This design was run with a modified .lib file in place of the original IHP SG13G2 PDK's. Gate delays, capacitances and power were changed (see the excerpt below), so these are not the results of the original IHP SG13G2. The PDK's .lef, .gds and wire RC files are unchanged.

### src/rtl/rr_burst_scheduler.sv
// rr_burst_scheduler: gives one shared beat-oriented resource to one of N_REQ
// requesters at a time. Ownership lasts for a whole tenure of beats. Owners are
// chosen round-robin, starting just past the previous owner. A tenure ends on
// a last beat, when the MAX_BEATS cap is reached, or when the owner drops req.
module rr_burst_scheduler #(
  parameter int N_REQ     = 4,
  parameter int MAX_BEATS = 8,
  parameter int ID_W      = $clog2(N_REQ),
  parameter int CNT_W     = $clog2(MAX_BEATS+1)
) (
  input  logic             clk,
  input  logic             reset_n,
  input  logic [N_REQ-1:0] req,
  input  logic [N_REQ-1:0] req_last,
  input  logic             bus_ready,
  output logic [N_REQ-1:0] grant,
  output logic [ID_W-1:0]  grant_id,
  output logic             busy,
  output logic [CNT_W-1:0] beat_cnt,
  output logic             preempt,
  output logic             abort
);

  typedef enum logic {IDLE, OWN} state_t;

  state_t          state;
  logic [ID_W-1:0] ptr;

  logic            owner_req, owner_last, beat;
  logic            end_last, end_cap, end_abort, ten_end;
  logic [ID_W-1:0] nxt, start, win_id;
  logic            win_vld;

  // Owner-side tenure-end decode and the index just past the current owner
  always_comb begin
    owner_req  = req[grant_id];
    owner_last = req_last[grant_id];
    beat       = (state == OWN) && bus_ready && owner_req;
    end_last   = beat && owner_last;
    end_cap    = beat && (beat_cnt == CNT_W'(MAX_BEATS-1));
    end_abort  = (state == OWN) && !owner_req;
    ten_end    = end_last || end_cap || end_abort;
    nxt        = (grant_id == ID_W'(N_REQ-1)) ? '0 : grant_id + ID_W'(1);
  end

  // Rotating priority search. While owning, the search always starts past the
  // owner, so the result is ready to use as the handoff winner on tenure end.
  always_comb begin
    start   = (state == OWN) ? nxt : ptr;
    win_vld = 1'b0;
    win_id  = '0;
    for (int i = 0; i < N_REQ; i++) begin
      int              k;
      logic [ID_W-1:0] idx;
      k = int'(start) + i;
      if (k >= N_REQ) k = k - N_REQ;
      idx = ID_W'(k);
      if (!win_vld && req[idx]) begin
        win_vld = 1'b1;
        win_id  = idx;
      end
    end
  end

  // Ownership FSM with registered grant, counter and end-of-tenure pulses
  always_ff @(posedge clk or negedge reset_n) begin
    if (!reset_n) begin
      state    <= IDLE;
      ptr      <= '0;
      grant    <= '0;
      grant_id <= '0;
      busy     <= 1'b0;
      beat_cnt <= '0;
      preempt  <= 1'b0;
      abort    <= 1'b0;
    end else begin
      preempt <= 1'b0;
      abort   <= 1'b0;
      case (state)
        IDLE: begin
          if (win_vld) begin
            grant    <= N_REQ'(1) << win_id;
            grant_id <= win_id;
            busy     <= 1'b1;
            beat_cnt <= '0;
            state    <= OWN;
          end
        end
        OWN: begin
          if (ten_end) begin
            ptr      <= nxt;
            beat_cnt <= '0;
            // a last beat on the capped beat is a normal end, not a preemption
            preempt  <= end_cap && !end_last;
            abort    <= end_abort;
            if (win_vld) begin
              grant    <= N_REQ'(1) << win_id;
              grant_id <= win_id;
            end else begin
              grant    <= '0;
              grant_id <= '0;
              busy     <= 1'b0;
              state    <= IDLE;
            end
          end else if (beat) begin
            beat_cnt <= beat_cnt + CNT_W'(1);
          end
        end
        default: state <= IDLE;
      endcase
    end
  end

endmodule

### config.mk
export PLATFORM = ihp-sg13g2
export DESIGN_NAME = rr_burst_scheduler
export DESIGN_NICKNAME = d
export VERILOG_FILES = /design/src/rtl/rr_burst_scheduler.sv
export SDC_FILE = /design/constraint.sdc
export NUM_CORES = 1
export LEC_CHECK = 0
export BUFFER_PORTS_ARGS = -buffer_cell sg13g2_buf_2
export CAP_MARGIN = 20
export CORE_AREA = 20 20 83 86
export CTS_BUF_LIST = sg13g2_buf_8
export DETAILED_ROUTE_END_ITERATION = 12
export DIE_AREA = 0 0 103 106
export LIB_FILES = /design/modified/sg13g2_stdcell_typ_1p20V_25C.lib
export MAX_ROUTING_LAYER = Metal4
export PLACE_DENSITY = 0.65
export SETUP_SLACK_MARGIN = 0.4
export SLEW_MARGIN = 40
export SYNTH_ARGS = -nofsm -noshare
export SYNTH_HDL_FRONTEND = slang
export SYNTH_SLANG_ARGS = --single-unit
### constraint.sdc
create_clock -name clk -period 2.03 [get_ports clk]
set_input_delay 0.203 -clock clk [delete_from_list [all_inputs] [get_ports clk]]
set_output_delay 0.203 -clock clk [all_outputs]
set_load 0.005 [all_outputs]
### ihp-sg13g2_excerpts/config.mk
# Excerpt of ihp-sg13g2/config.mk
# A value set with ?= is a default, which the design's own settings replace.
export DONT_USE_CELLS += \
sg13g2_lgcp_1 \
sg13g2_sighold \
sg13g2_slgcp_1 \
sg13g2_dfrbp_2
export IO_PLACER_V ?= Metal2
export IO_PLACER_H ?= Metal3
export CORE_MARGIN ?= 17.5
export PLACE_DENSITY ?= 0.65
export MIN_ROUTING_LAYER    ?= Metal2
export MAX_ROUTING_LAYER    ?= Metal5
### ihp-sg13g2_excerpts/tech.lef
# Excerpt of ihp-sg13g2/lef/sg13g2_tech.lef
LAYER Metal2
  TYPE ROUTING ;
  DIRECTION VERTICAL ;
  PITCH 0.48 ;
  WIDTH 0.20 ;
END Metal2
LAYER Metal3
  TYPE ROUTING ;
  DIRECTION HORIZONTAL ;
  PITCH 0.42 ;
  WIDTH 0.20 ;
END Metal3
LAYER Metal4
  TYPE ROUTING ;
  DIRECTION VERTICAL ;
  PITCH 0.48 ;
  WIDTH 0.20 ;
END Metal4
LAYER Metal5
  TYPE ROUTING ;
  DIRECTION HORIZONTAL ;
  PITCH 0.42 ;
  WIDTH 0.20 ;
END Metal5
# Excerpt of ihp-sg13g2/lef/sg13g2_stdcell.lef
SITE CoreSite
  CLASS CORE ;
  SIZE 0.48 BY 3.78 ;
END CoreSite
### ihp-sg13g2_excerpts/setRC.tcl
# Excerpt of ihp-sg13g2/setRC.tcl
# kohm/um and pF/um, for estimates until the routed wires are extracted.
set_layer_rc -layer Metal2 -resistance 2.53519E-03 -capacitance 1.69121E-04
set_layer_rc -layer Metal3 -resistance 1.54329E-03 -capacitance 1.82832E-04
set_layer_rc -layer Metal4 -resistance 6.31424E-04 -capacitance 1.66454E-04
set_layer_rc -layer Metal5 -resistance 6.84051E-04 -capacitance 8.57431E-05
set_wire_rc -signal -resistance 2.07259E-03 -capacitance 1.73072E-04
set_wire_rc -clock -resistance 2.48603E-03 -capacitance 1.44812E-04
### ihp-sg13g2_excerpts/modified/cells.lib
/* modified .lib: these are not the original PDK's values */
/* An excerpt, not the whole library; the values are the modified ones that the flow read. It holds,
   for a selection of cell families, the type with the most total area after synthesis of run 1.
   Some cells of the worst setup path after layout of run 1 are included. Some of that path's arcs
   have their delay table, with only the index points near the path's slews and loads. Where several
   tables fit an arc's edges, the slowest sets its delay; tables that set no delay on this path are
   left out. The other tables are samples, cut to their first index points. Everything else is left
   out. */
/* /design/modified/sg13g2_stdcell_typ_1p20V_25C.lib (modified) */
library (sg13g2_stdcell_typ_1p20V_25C) {
  delay_model : table_lookup;
  capacitive_load_unit (1,pf);
  leakage_power_unit : "1pW";
  time_unit : "1ns";
  voltage_unit : "1V";
  nom_voltage : 1.2;
  power_lut_template (POWER_7x7ds1) {
    variable_1 : input_transition_time;
    variable_2 : total_output_net_capacitance;
  }
  lu_table_template (TIMING_DELAY_7x7ds1) {
    variable_1 : input_net_transition;
    variable_2 : total_output_net_capacitance;
  }
  power_lut_template (passive_POWER_7x1ds1) {
    variable_1 : input_transition_time;
  }
  cell (sg13g2_a21oi_1) {
    area : 9.072;
    cell_leakage_power : 49.2251;
    pin (Y) {
      direction : "output";
      function : "!((A1*A2)+B1)";
      max_capacitance : 0.3;
      timing () {
        related_pin : "A1";
        timing_sense : negative_unate;
        timing_type : combinational;
        cell_rise (TIMING_DELAY_7x7ds1) {
          index_1 ("0.0186, 0.0966");
          index_2 ("0.001, 0.0234, 0.039");
          values ( \
            "0.0544158, 0.207295, 0.311734", \
            "0.0842714, 0.244948, 0.349878" \
          );
        }
      }
    }
    pin (A1) {
      direction : "input";
      capacitance : 0.00409893;
    }
    pin (A2) {
      direction : "input";
      capacitance : 0.00414731;
    }
    pin (B1) {
      direction : "input";
      capacitance : 0.00391447;
    }
  }
  cell (sg13g2_and2_1) {
    area : 9.072;
    cell_leakage_power : 71.5572;
    pin (X) {
      direction : "output";
      function : "(A*B)";
      max_capacitance : 0.3;
      timing () {
        related_pin : "A";
        timing_sense : positive_unate;
        timing_type : combinational;
        cell_rise (TIMING_DELAY_7x7ds1) {
          index_1 ("0.0966, 0.174");
          index_2 ("0.001, 0.0234");
          values ( \
            "0.0965175, 0.16488", \
            "0.117219, 0.186391" \
          );
        }
      }
    }
    pin (A) {
      direction : "input";
      capacitance : 0.00350873;
    }
    pin (B) {
      direction : "input";
      capacitance : 0.00349985;
    }
  }
  cell (sg13g2_buf_16) {
    area : 45.36;
    cell_leakage_power : 1066.75;
    pin (X) {
      direction : "output";
      function : "A";
      max_capacitance : 4.8;
    }
    pin (A) {
      direction : "input";
      capacitance : 0.0168794;
    }
  }
  cell (sg13g2_buf_2) {
    area : 9.072;
    pin (X) {
      direction : "output";
      function : "A";
      max_capacitance : 0.6;
      timing () {
        related_pin : "A";
        timing_sense : positive_unate;
        timing_type : combinational;
        cell_fall (TIMING_DELAY_7x7ds1) {
          index_1 ("0.174, 0.3294");
          index_2 ("0.001, 0.0468");
          values ( \
            "0.128453, 0.197061", \
            "0.164124, 0.237776" \
          );
        }
      }
    }
    pin (A) {
      direction : "input";
      capacitance : 0.00259307;
    }
  }
  cell (sg13g2_dfrbpq_1) {
    area : 48.9888;
    cell_leakage_power : 387.992;
    pin (Q) {
      direction : "output";
      function : "IQ";
      max_capacitance : 0.3;
    }
    pin (CLK) {
      direction : "input";
      capacitance : 0.0034621;
      internal_power () {
        rise_power (passive_POWER_7x1ds1) {
          index_1 ("0.0186, 0.0966, 0.174");
          values ( \
            "0.0101631, 0.00980766, 0.00983195" \
          );
        }
      }
    }
    pin (D) {
      direction : "input";
      capacitance : 0.00177452;
    }
    pin (RESET_B) {
      direction : "input";
      capacitance : 0.00635832;
    }
    ff (IQ,IQN) {
      clear : "RESET_B'";
      clocked_on : "CLK";
      next_state : "D";
    }
  }
  cell (sg13g2_dfrbpq_2) {
    area : 50.8032;
    pin (Q) {
      direction : "output";
      function : "IQ";
      max_capacitance : 0.6;
      timing () {
        related_pin : "CLK";
        timing_sense : non_unate;
        timing_type : rising_edge;
        cell_fall (TIMING_DELAY_7x7ds1) {
          index_1 ("0.0186, 0.0966");
          index_2 ("0.001, 0.0468, 0.078");
          values ( \
            "0.188479, 0.258961, 0.298578", \
            "0.230941, 0.301342, 0.341001" \
          );
        }
      }
    }
    pin (CLK) {
      direction : "input";
      capacitance : 0.00347382;
    }
    pin (D) {
      direction : "input";
      capacitance : 0.0017791;
    }
    pin (RESET_B) {
      direction : "input";
      capacitance : 0.0064134;
    }
    ff (IQ,IQN) {
      clear : "RESET_B'";
      clocked_on : "CLK";
      next_state : "D";
    }
  }
  cell (sg13g2_inv_1) {
    area : 5.4432;
    cell_leakage_power : 30.2415;
    pin (Y) {
      direction : "output";
      function : "!(A)";
      max_capacitance : 0.3;
      timing () {
        related_pin : "A";
        timing_sense : negative_unate;
        timing_type : combinational;
        cell_rise (TIMING_DELAY_7x7ds1) {
          index_1 ("0.0186, 0.0966, 0.174");
          index_2 ("0.001, 0.0234");
          values ( \
            "0.031464, 0.129892", \
            "0.0609451, 0.19489", \
            "0.0756727, 0.246376" \
          );
        }
      }
    }
    pin (A) {
      direction : "input";
      capacitance : 0.00341227;
    }
  }
  cell (sg13g2_mux2_2) {
    area : 19.9584;
    cell_leakage_power : 129.903;
    pin (X) {
      direction : "output";
      function : "(!S*A0)+(S*A1)";
      max_capacitance : 0.6;
    }
    pin (A0) {
      direction : "input";
      capacitance : 0.00377003;
    }
    pin (A1) {
      direction : "input";
      capacitance : 0.00391037;
    }
    pin (S) {
      direction : "input";
      capacitance : 0.00685736;
    }
  }
  cell (sg13g2_mux4_1) {
    area : 38.1024;
    pin (X) {
      direction : "output";
      function : "(A0*(!S0*!S1))+(A1*(S0*!S1))+(A2*(!S0*S1))+(A3*(S0*S1))";
      max_capacitance : 0.3;
      timing () {
        related_pin : "S0";
        timing_sense : negative_unate;
        timing_type : combinational;
        when : "(A2 * !A3 * S1)";
        cell_rise (TIMING_DELAY_7x7ds1) {
          index_1 ("0.0186, 0.0966");
          index_2 ("0.001, 0.0234");
          values ( \
            "0.233786, 0.341015", \
            "0.283396, 0.391059" \
          );
        }
      }
    }
    pin (A0) {
      direction : "input";
      capacitance : 0.00378406;
    }
    pin (A1) {
      direction : "input";
      capacitance : 0.00375325;
    }
    pin (A2) {
      direction : "input";
      capacitance : 0.00378223;
    }
    pin (A3) {
      direction : "input";
      capacitance : 0.00386622;
    }
    pin (S0) {
      direction : "input";
      capacitance : 0.0112183;
    }
    pin (S1) {
      direction : "input";
      capacitance : 0.00682455;
    }
  }
  cell (sg13g2_nand2_1) {
    area : 7.2576;
    cell_leakage_power : 57.6844;
    pin (Y) {
      direction : "output";
      function : "!(A*B)";
      max_capacitance : 0.3;
      internal_power () {
        related_pin : "B";
        rise_power (POWER_7x7ds1) {
          index_1 ("0.0186, 0.0966");
          index_2 ("0.001, 0.0234");
          values ( \
            "0.00122762, 0.00132047", \
            "0.00113161, 0.0012348" \
          );
        }
      }
    }
    pin (A) {
      direction : "input";
      capacitance : 0.00343426;
    }
    pin (B) {
      direction : "input";
      capacitance : 0.00354396;
    }
  }
  cell (sg13g2_nand4_1) {
    area : 10.8864;
    pin (Y) {
      direction : "output";
      function : "!(A*B*C*D)";
      max_capacitance : 0.3;
      timing () {
        related_pin : "D";
        timing_sense : negative_unate;
        timing_type : combinational;
        cell_fall (TIMING_DELAY_7x7ds1) {
          index_1 ("0.0186, 0.0966, 0.174");
          index_2 ("0.001, 0.0234, 0.039");
          values ( \
            "0.108673, 0.341766, 0.502305", \
            "0.14252, 0.37988, 0.540892", \
            "0.165715, 0.410601, 0.572318" \
          );
        }
      }
    }
    pin (A) {
      direction : "input";
      capacitance : 0.00341653;
    }
    pin (B) {
      direction : "input";
      capacitance : 0.0035823;
    }
    pin (C) {
      direction : "input";
      capacitance : 0.00360459;
    }
    pin (D) {
      direction : "input";
      capacitance : 0.00356921;
    }
  }
  cell (sg13g2_nor2_1) {
    area : 7.2576;
    cell_leakage_power : 33.9986;
    pin (Y) {
      direction : "output";
      function : "!(A+B)";
      max_capacitance : 0.3;
      timing () {
        related_pin : "A";
        timing_sense : negative_unate;
        timing_type : combinational;
        cell_rise (TIMING_DELAY_7x7ds1) {
          index_1 ("0.0186, 0.0966");
          index_2 ("0.001, 0.0234, 0.039");
          values ( \
            "0.0427869, 0.176375, 0.26795", \
            "0.0669228, 0.208121, 0.300003" \
          );
        }
      }
    }
    pin (A) {
      direction : "input";
      capacitance : 0.00349678;
    }
    pin (B) {
      direction : "input";
      capacitance : 0.00335692;
    }
  }
  cell (sg13g2_o21ai_1) {
    area : 9.072;
    cell_leakage_power : 64.5864;
    pin (Y) {
      direction : "output";
      function : "!((A1+A2)*B1)";
      max_capacitance : 0.3;
      timing () {
        related_pin : "A2";
        timing_sense : negative_unate;
        timing_type : combinational;
        cell_rise (TIMING_DELAY_7x7ds1) {
          index_1 ("0.0186, 0.0966, 0.174");
          index_2 ("0.001, 0.0234, 0.039");
          values ( \
            "0.0555596, 0.205546, 0.307549", \
            "0.0835025, 0.239392, 0.34173", \
            "0.103115, 0.272455, 0.375209" \
          );
        }
      }
      internal_power () {
        related_pin : "B1";
        rise_power (POWER_7x7ds1) {
          index_1 ("0.0186, 0.0966");
          index_2 ("0.001, 0.0234, 0.039");
          values ( \
            "0.00195054, 0.00254204, 0.00253326", \
            "0.0017739, 0.00227019, 0.00231508" \
          );
        }
      }
    }
    pin (A1) {
      direction : "input";
      capacitance : 0.00320297;
    }
    pin (A2) {
      direction : "input";
      capacitance : 0.00317357;
    }
    pin (B1) {
      direction : "input";
      capacitance : 0.00304915;
    }
  }
  cell (sg13g2_or2_1) {
    area : 9.072;
    cell_leakage_power : 54.0006;
    pin (X) {
      direction : "output";
      function : "(A+B)";
      max_capacitance : 0.3;
    }
    pin (A) {
      direction : "input";
      capacitance : 0.00224656;
    }
    pin (B) {
      direction : "input";
      capacitance : 0.00209038;
    }
  }
  cell (sg13g2_or2_2) {
    area : 10.8864;
    pin (X) {
      direction : "output";
      function : "(A+B)";
      max_capacitance : 0.6;
      timing () {
        related_pin : "A";
        timing_sense : positive_unate;
        timing_type : combinational;
        cell_fall (TIMING_DELAY_7x7ds1) {
          index_1 ("0.0186, 0.0966");
          index_2 ("0.001, 0.0468, 0.078");
          values ( \
            "0.163974, 0.270664, 0.321787", \
            "0.205666, 0.313067, 0.36465" \
          );
        }
      }
    }
    pin (A) {
      direction : "input";
      capacitance : 0.00223504;
    }
    pin (B) {
      direction : "input";
      capacitance : 0.0020781;
    }
  }
  cell (sg13g2_xnor2_1) {
    area : 14.5152;
    cell_leakage_power : 134.389;
    pin (Y) {
      direction : "output";
      function : "!(A^B)";
      max_capacitance : 0.3;
      timing () {
        related_pin : "A";
        timing_sense : non_unate;
        timing_type : combinational;
        cell_rise (TIMING_DELAY_7x7ds1) {
          index_1 ("0.0186, 0.0966, 0.174");
          index_2 ("0.001, 0.0234");
          values ( \
            "0.0511323, 0.17523", \
            "0.0770215, 0.205468", \
            "0.0931044, 0.231585" \
          );
        }
      }
    }
    pin (A) {
      direction : "input";
      capacitance : 0.00618397;
    }
    pin (B) {
      direction : "input";
      capacitance : 0.00559714;
    }
  }
}
(results with the modified .lib)
== The excerpt's cells in the synthesized netlist of run 1 ==
{| class="wikitable"
|+ Cells by type
! cell type !! number !! total area (um^2)
|-
| dfrbpq_1 || 16 || 783.8
|-
| o21ai_1 || 16 || 145.2
|-
| nand2_1 || 15 || 108.9
|-
| mux2_2 || 3 || 59.9
|-
| nand4_1 || 5 || 54.4
|-
| buf_16 || 1 || 45.4
|-
| mux4_1 || 1 || 38.1
|-
| a21oi_1 || 4 || 36.3
|-
| nor2_1 || 5 || 36.3
|-
| and2_1 || 3 || 27.2
|-
| or2_1 || 3 || 27.2
|-
| inv_1 || 4 || 21.8
|-
| buf_2 || 2 || 18.1
|-
| xnor2_1 || 1 || 14.5
|-
| or2_2 || 1 || 10.9
|-
| types not in the excerpt (11) || 24 || 264.9
|-
| total || 104 || 1692.8
|}

== Slew, load and delay along the final worst setup path of run 1 ==
With extracted wires. A load is pins plus wire; the timer also models wire resistance, so a delay can differ from the table's value at that load.

* Path type: register -> register
* Launch clock arrival: 0.1465 ns

{| class="wikitable"
|+ Arc by arc
! cell type !! pins !! edges !! wire delay to the input (ns) !! input transition (ns) !! load (pF) !! arc delay (ns) !! output arrival (ns)
|-
| dfrbpq_2 || CLK -> Q || rise -> fall || 0.0000 || 0.0260 || 0.0388 || 0.2503 || 0.3968
|-
| mux4_1 || S0 -> X || fall -> rise || 0.0006 || 0.0814 || 0.0191 || 0.3607 || 0.7581
|-
| and2_1 || A -> X || rise -> rise || 0.0002 || 0.1294 || 0.0048 || 0.1168 || 0.8752
|-
| nand4_1 || D -> Y || rise -> fall || 0.0000 || 0.0351 || 0.0105 || 0.2148 || 1.0900
|-
| buf_2 || A -> X || fall -> fall || 0.0001 || 0.1970 || 0.0178 || 0.1591 || 1.2492
|-
| or2_2 || A -> X || fall -> fall || 0.0002 || 0.0472 || 0.0148 || 0.2114 || 1.4608
|-
| o21ai_1 || A2 -> Y || fall -> rise || 0.0001 || 0.0689 || 0.0038 || 0.0930 || 1.5539
|}

* Data arrival time: 1.5539 ns
* Data required time: 2.0321 ns
* Slack: 0.4782 ns

(results with the modified .lib)
==> flow_metrics.tcl, run 1 <==
set metrics [dict create \
    power.leakage_uw 0.06823 \
    syn2layout_area_growth_pct 23.04 \
    fp.dieH_um 106 \
    clock_path_buffers 2 \
    cp.arrival_ps 1550 \
    synth_cell_types 26 \
    dp_hpwl_um 2508 \
    initial_utilization_pct 44.86 \
    fin_tns_setup_ps 0 \
    setup_viol 0 \
    synth_area_per_cell_um2 16.28 \
    seq_area_frac_synth_pct 46.30 \
    r2r_end "beat_cnt[2]$_DFFE_PN0P_" \
    fmax_mhz 644.4 \
    port_buffers 23 \
    cts_buffers 5 \
    p_per_area_nw_per_um2 654.2 \
    dr.pass1.iters 4 \
    utilization_pct 55.19 \
    period_share_pct 76.45 \
    clockRootBuffer "buf_8" \
    synth_nets 115 \
    clock_latency_ps 150 \
    path_clk_slew_ps 30 \
    die_area_um2 10920 \
    crit_fanout 5 \
    grt_pass1_vias 845 \
    gp_congestion 0.6079 \
    grt_use_total_pct 6.470 \
    drv_fanout 0 \
    vdd_drop_max_mv 3.947 \
    start_kind "register" \
    rrSetupSlack_ps 480 \
    syn_area_um2 1693 \
    post-route-drc-count 0 \
    hp-class "input pin to asynchronous set/reset pin" \
    min_period_ps 1552 \
    path_class "register to register" \
    dieWidth_um 103 \
    layout_common_cells "buf_2 (26), o21ai_1 (16), nand2_1 (15), dfrbpq_1 (14), buf_1 (12)" \
    synthCells 104 \
    drive_gt1_share_pct 26.03 \
    final_common_cell "buf_2" \
    maxSlewViolCount 0 \
    crit_cells 6 \
    critPathBufInv 1 \
    first_iter_violations 36 \
    antenna_cells 0 \
    pin_count 24 \
    rsz0062_at_grt "false" \
    critPathTopFamily "simple AND/OR/NAND/NOR gates" \
    grt_max_degree 9 \
    htree_num_levels 2 \
    grt_pass1_wl_um 5277 \
    row_count 16 \
    totalWireLength_um 3258 \
    worst-r2r-cell-count 6 \
    hold_buffers 0 \
    detail-route-antenna-nets 0 \
    cp-end-kind "register" \
    hold_violations 0 \
    drv_cap 0 \
    slowest_delay_ps 360 \
    path_cells "mux4_1 -> and2_1 -> nand4_1 -> buf_2 -> or2_2 -> o21ai_1" \
    fin_skew_ps 2.129 \
    crit_required_ps 2030 \
    relSlewSlack_pct 90.34 \
    synth_warnings 1 \
    cts.sinks 16 \
    antenna_found_initial 0 \
    wl_per_cell_um 22.32 \
    tritoncts "done" \
    reg2reg_from "grant_id[1]$_DFFE_PN0P_" \
    n_fill_cell 233 \
    ys_seq_elements 16 \
    coreArea_um2 3774 \
    drt-vias-per-instance 5.740 \
    status "finished clean" \
    fin_nets 156 \
    vias 838 \
    slowest_stage "mux4_1" \
    taps 0 \
    grt.overflow.total 0 \
    tightest_slew_ps 242.2 \
]
-- worst max-delay path by stage --
stage                       startpoint                      end  slack (ps)
2_1_floorplan  grant_id[1]$_DFFE_PN0P_  grant_id[1]$_DFFE_PN0P_         340
3_3_place_gp   grant_id[1]$_DFFE_PN0P_  beat_cnt[2]$_DFFE_PN0P_         420
3_5_place_dp   grant_id[1]$_DFFE_PN0P_     grant[1]$_DFFE_PN0P_         440
4_1_cts        grant_id[1]$_DFFE_PN0P_  beat_cnt[2]$_DFFE_PN0P_         410
5_1_grt        grant_id[1]$_DFFE_PN0P_  beat_cnt[2]$_DFFE_PN0P_         380
6_report       grant_id[1]$_DFFE_PN0P_  beat_cnt[2]$_DFFE_PN0P_         480
-- state kept, by name (all words and copies together) (netlist names) --
name,cells
abort,1
preempt,1
grant_id,2
ptr,2
busy,1
state,1
beat_cnt,4
grant,4
-- area by class of cell --
| cell class | instances | area [um^2] | share of cell area (%) |
|---|---|---|---|
| multi-input cells | 80 | 816.5 | 39.20 |
| flip-flops and latches | 16 | 787.5 | 37.80 |
| repair buffers | 38 | 323.0 | 15.51 |
| clock buffers | 5 | 117.9 | 5.662 |
| inverters | 4 | 21.77 | 1.045 |
| clock inverters | 3 | 16.33 | 0.7840 |
-- cell families (layout without fill, tap and decap cells) --
family | after synthesis | count (layout) | share of synthesized area (%)
AOI/OAI and AO/OA | 22 | 22 | 12.33
DFF | 16 | 16 | 46.30
xor gates and xnor gates | 1 | 1 | 0.8574
and+or+nand+nor | 50 | 50 | 26.05
muxes | 7 | 7 | 9.003
buffers and inverters | 8 | 50 | 5.466
-- where the power goes --
part | switching, uW | internal [uW]
clock | 100 | 198
combinational | 240 | 222
sequential | 71.0 | 532
total | 411 | 951
-- Yosys cell counts --
| cell | number | area, um^2 |
|---|---|---|
| dfrbpq_1 | 16 | 783.8 |
| o21ai_1 | 16 | 145.2 |
| nand2_1 | 15 | 108.9 |
| nand2b_1 | 7 | 63.50 |
| nand4_1 | 5 | 54.43 |
| nor2_1 | 5 | 36.29 |
| a21oi_1 | 4 | 36.29 |
| inv_1 | 4 | 21.77 |
| nand3_1 | 4 | 36.29 |
| and2_1 | 3 | 27.22 |
| mux2_1 | 3 | 54.43 |
| mux2_2 | 3 | 59.88 |
| or2_1 | 3 | 27.22 |
| buf_2 | 2 | 18.14 |
| nand3b_1 | 2 | 25.40 |
| nor3_1 | 2 | 18.14 |
| a21o_1 | 1 | 12.70 |
| a221oi_1 | 1 | 14.52 |
| buf_1 | 1 | 7.258 |
| buf_16 | 1 | 45.36 |
| mux4_1 | 1 | 38.10 |
| nand2_2 | 1 | 10.89 |
| nor2b_1 | 1 | 9.072 |
| or2_2 | 1 | 10.89 |
| or3_1 | 1 | 12.70 |
| xnor2_1 | 1 | 14.52 |
-- layer usage --
layer	GRT usage (%)	wire length [um]
Metal2	12.18	1772
Metal5	-	0
Metal3	7.011	1422
Metal4	0	63
-- metrics by stage --
| stage | area [um^2] | cells | hold slack (ps) | worst slack (ps) | total power, uW |
|---|---|---|---|---|---|
| final | 2083 | 146 | 313.1 | 478.2 | 1363 |
| after global routing | 2083 | 146 | 308.0 | 375.4 | 1457 |
| after CTS | 2018 | 138 | 307.4 | 414.7 | 1329 |
| after detailed placement | 1883 | 130 | 322.7 | 435.8 | 1026 |
| after global placement | 1883 | 130 | 315.1 | 422.9 | 1018 |
| after floorplan | 1695 | 104 | 312.6 | 344.8 | 909.3 |
-- repair_timing --
action / CTS / global route
setup buffers: 0 / 8
endpoints found under the setup margin: 0 / 7
gates resized for setup: 0 / 3
No activity file was read; power rests on OpenSTA's default activity.
==> run 2, diff against run 1 <==
--- a/config.mk
+++ b/config.mk
@@ -13,7 +13,7 @@
 export DIE_AREA = 0 0 103 106
 export LIB_FILES = /design/modified/sg13g2_stdcell_typ_1p20V_25C.lib
 export MAX_ROUTING_LAYER = Metal4
-export PLACE_DENSITY = 0.65
+export PLACE_DENSITY = 0.67
 export SETUP_SLACK_MARGIN = 0.4
 export SLEW_MARGIN = 40
 export SYNTH_ARGS = -nofsm -noshare
==> constraint.sdc (replaced) <==
create_clock -name clk -period 1.4 [get_ports clk]
set_input_delay 0.14 -clock clk [delete_from_list [all_inputs] [get_ports clk]]
set_output_delay 0.14 -clock clk [all_outputs]
set_load 0.005 [all_outputs]
(results with the modified .lib)
==> run 2 against run 1 <==
Net effect: the flow now finishes with violations (negative setup slack); wire length rose by 14%; maximum frequency rose by 5.6%; sequential cell count did not move; worst hold slack got worse by 70 ps; sequential power rose by 44%; clock-buffer cell count did not move; via count rose by 15%; final area rose by 9.1%; critical endpoint is now grant_id[1]$_DFFE_PN0P_.
==> flow_metrics.tcl, run 2 (same netlist as run 1, synthesis figures left out) <==
set metrics [dict create \
    vdd_drop_max_mv 7.715 \
    slowest_stage "mux2_2" \
    start_kind "register" \
    drt-vias-per-instance 5.783 \
    fp.dieH_um 106 \
    layout_common_cells "buf_2 (29), buf_1 (28), o21ai_1 (16), dfrbpq_1 (15)" \
    violations "negative setup slack" \
    clockRootBuffer "buf_8" \
    drt-metal2-wl_um 2160 \
    metal3_usage_pct 6.583 \
    die_area_um2 10920 \
    grt_pass1_wl_um 5904 \
    grt.overflow.total 0 \
    cts_buffers 5 \
    p_per_area_nw_per_um2 934.8 \
    grt_max_degree 8 \
    path_clk_slew_ps 30 \
    reg.largest.list "beat_cnt (4), grant (4)" \
    multi_input_area_um2 849.1 \
    drv_cap 0 \
    first_iter_violations 74 \
    tightest_slew_ps 226.4 \
    row_count 16 \
    grt_pass1_vias 923 \
    power.leakage_uw 0.06547 \
    relSlewSlack_pct 90.97 \
    path_class "register to register" \
    coreArea_um2 3774 \
    cp.arrival_ps 1480 \
    setup_viol 11 \
    htree_num_levels 2 \
    crit_fanout 6 \
    status "finished with violations" \
    grtUsagemetal2_pct 14.48 \
    taps 0 \
    placed_cells 147 \
    fmax_mhz 680.2 \
    path_cells "mux2_2 -> nand3_1 -> nand4_1 -> buf_2 -> nand2_2 -> mux2_1" \
    port_buffers 23 \
    clock_path_buffers 2 \
    period_share_pct 105.0 \
    worst-r2r-cell-count 6 \
    drive_gt1_share_pct 29.52 \
    regArea_um2 785.6 \
    hp-class "input pin to asynchronous set/reset pin" \
    totalWireLength_um 3710 \
    post-route-drc-count 0 \
    tritoncts "done" \
    wl_metal4_um 151 \
    detail-route-antenna-nets 0 \
    cp-end-kind "register" \
    maxSlewViolCount 0 \
    final_cells 166 \
    dieWidth_um 103 \
    busiest_layer "Metal2" \
    rrSetupSlack_ps -70 \
    n_fill_cell 207 \
    wl_per_cell_um 22.35 \
    fin_ws_ps -70.07 \
    grt_use_total_pct 6.971 \
    fin_nets 176 \
    dp_hpwl_um 2925 \
    antenna_cells 0 \
    final_common_cell "buf_2" \
    finalPower_uw 2124 \
    syn2layout_area_growth_pct 34.19 \
    crit_required_ps 1410 \
    cts.sinks 16 \
    drv_fanout 0 \
    hold_violations 0 \
    rsz0062_at_grt "true" \
    min_period_ps 1470 \
    clock_latency_ps 150 \
    grt_util_metal4_pct 0 \
    slowest_delay_ps 280 \
    pin_count 24 \
    initial_utilization_pct 44.86 \
    gp_congestion 0.6331 \
    wl_metal3_um 1397 \
    vias 960 \
    dr.pass1.iters 4 \
    antenna_found_initial 0 \
    fin_skew_ps 2.400 \
]
==> run 2: repair_timing <==
action,4_1_cts,5_1_grt
pin swaps,3,5
hold buffers,0,0
setup endpoints to repair,13,14
gates resized for setup,5,8
setup buffers,7,4
==> run 2: power by group <==
| group | internal, uW | switching (uW) |
|---|---|---|
| registers | 768 | 103 |
| logic | 409 | 412 |
| clock network | 286 | 145 |
| total | 1460 | 660 |
==> run 2: cell type report <==
cell class | count | area share [%]
clock buffer | 5 | 5.192
clock inverter | 3 | 0.7188
inverter | 4 | 0.9585
multi-input combinational | 80 | 37.38
sequential | 16 | 34.58
timing repair buffer | 58 | 21.17
==> run 2: critical path: cells and delay by family, from the launching register on <==
kind / cells / cell delay, ps
buffers and inverters: 1 / 150
flip-flops: 1 / 270
AND/OR/NAND/NOR: 3 / 400
multiplexers: 2 / 520
==> run 2: final timing paths <==
check	startpoint	to
min in group clk	beat_cnt[3]$_DFFE_PN0P_	beat_cnt[3]$_DFFE_PN0P_
setup / recovery	grant_id[1]$_DFFE_PN0P_	grant_id[1]$_DFFE_PN0P_
hold / removal	reset_n	grant[3]$_DFFE_PN0P_
max in group asynchronous	reset_n	ptr[0]$_DFFE_PN0P_
hold reg to reg	beat_cnt[3]$_DFFE_PN0P_	beat_cnt[3]$_DFFE_PN0P_
setup reg to reg	grant_id[1]$_DFFE_PN0P_	grant_id[1]$_DFFE_PN0P_
==> run 2: metrics by stage <==
stage / hold WS (ps) / cell area [um^2] / utilization, % / setup WS (ps) / TNS, ps
2_1_floorplan: 249.6 / 1695 / - / -277.5 / -1712
3_3_place_gp: 326.1 / 2009 / 53.22 / -56.72 / -86.84
3_5_place_dp: 329.5 / 2009 / 53.22 / -109.6 / -736.5
4_1_cts: 242.9 / 2215 / 58.70 / -66.62 / -427.0
5_1_grt: 246.2 / 2272 / 60.19 / -186.3 / -1749
6_report: 243.4 / 2272 / 60.19 / -70.07 / -462.9
==> run 2: metal layers <==
metal | share of wire [%] | up-vias
Metal2 | 58 | 430
Metal5 | 0 | -
Metal4 | 4.1 | 0
Metal3 | 38 | 29
Metal1 | - | 501
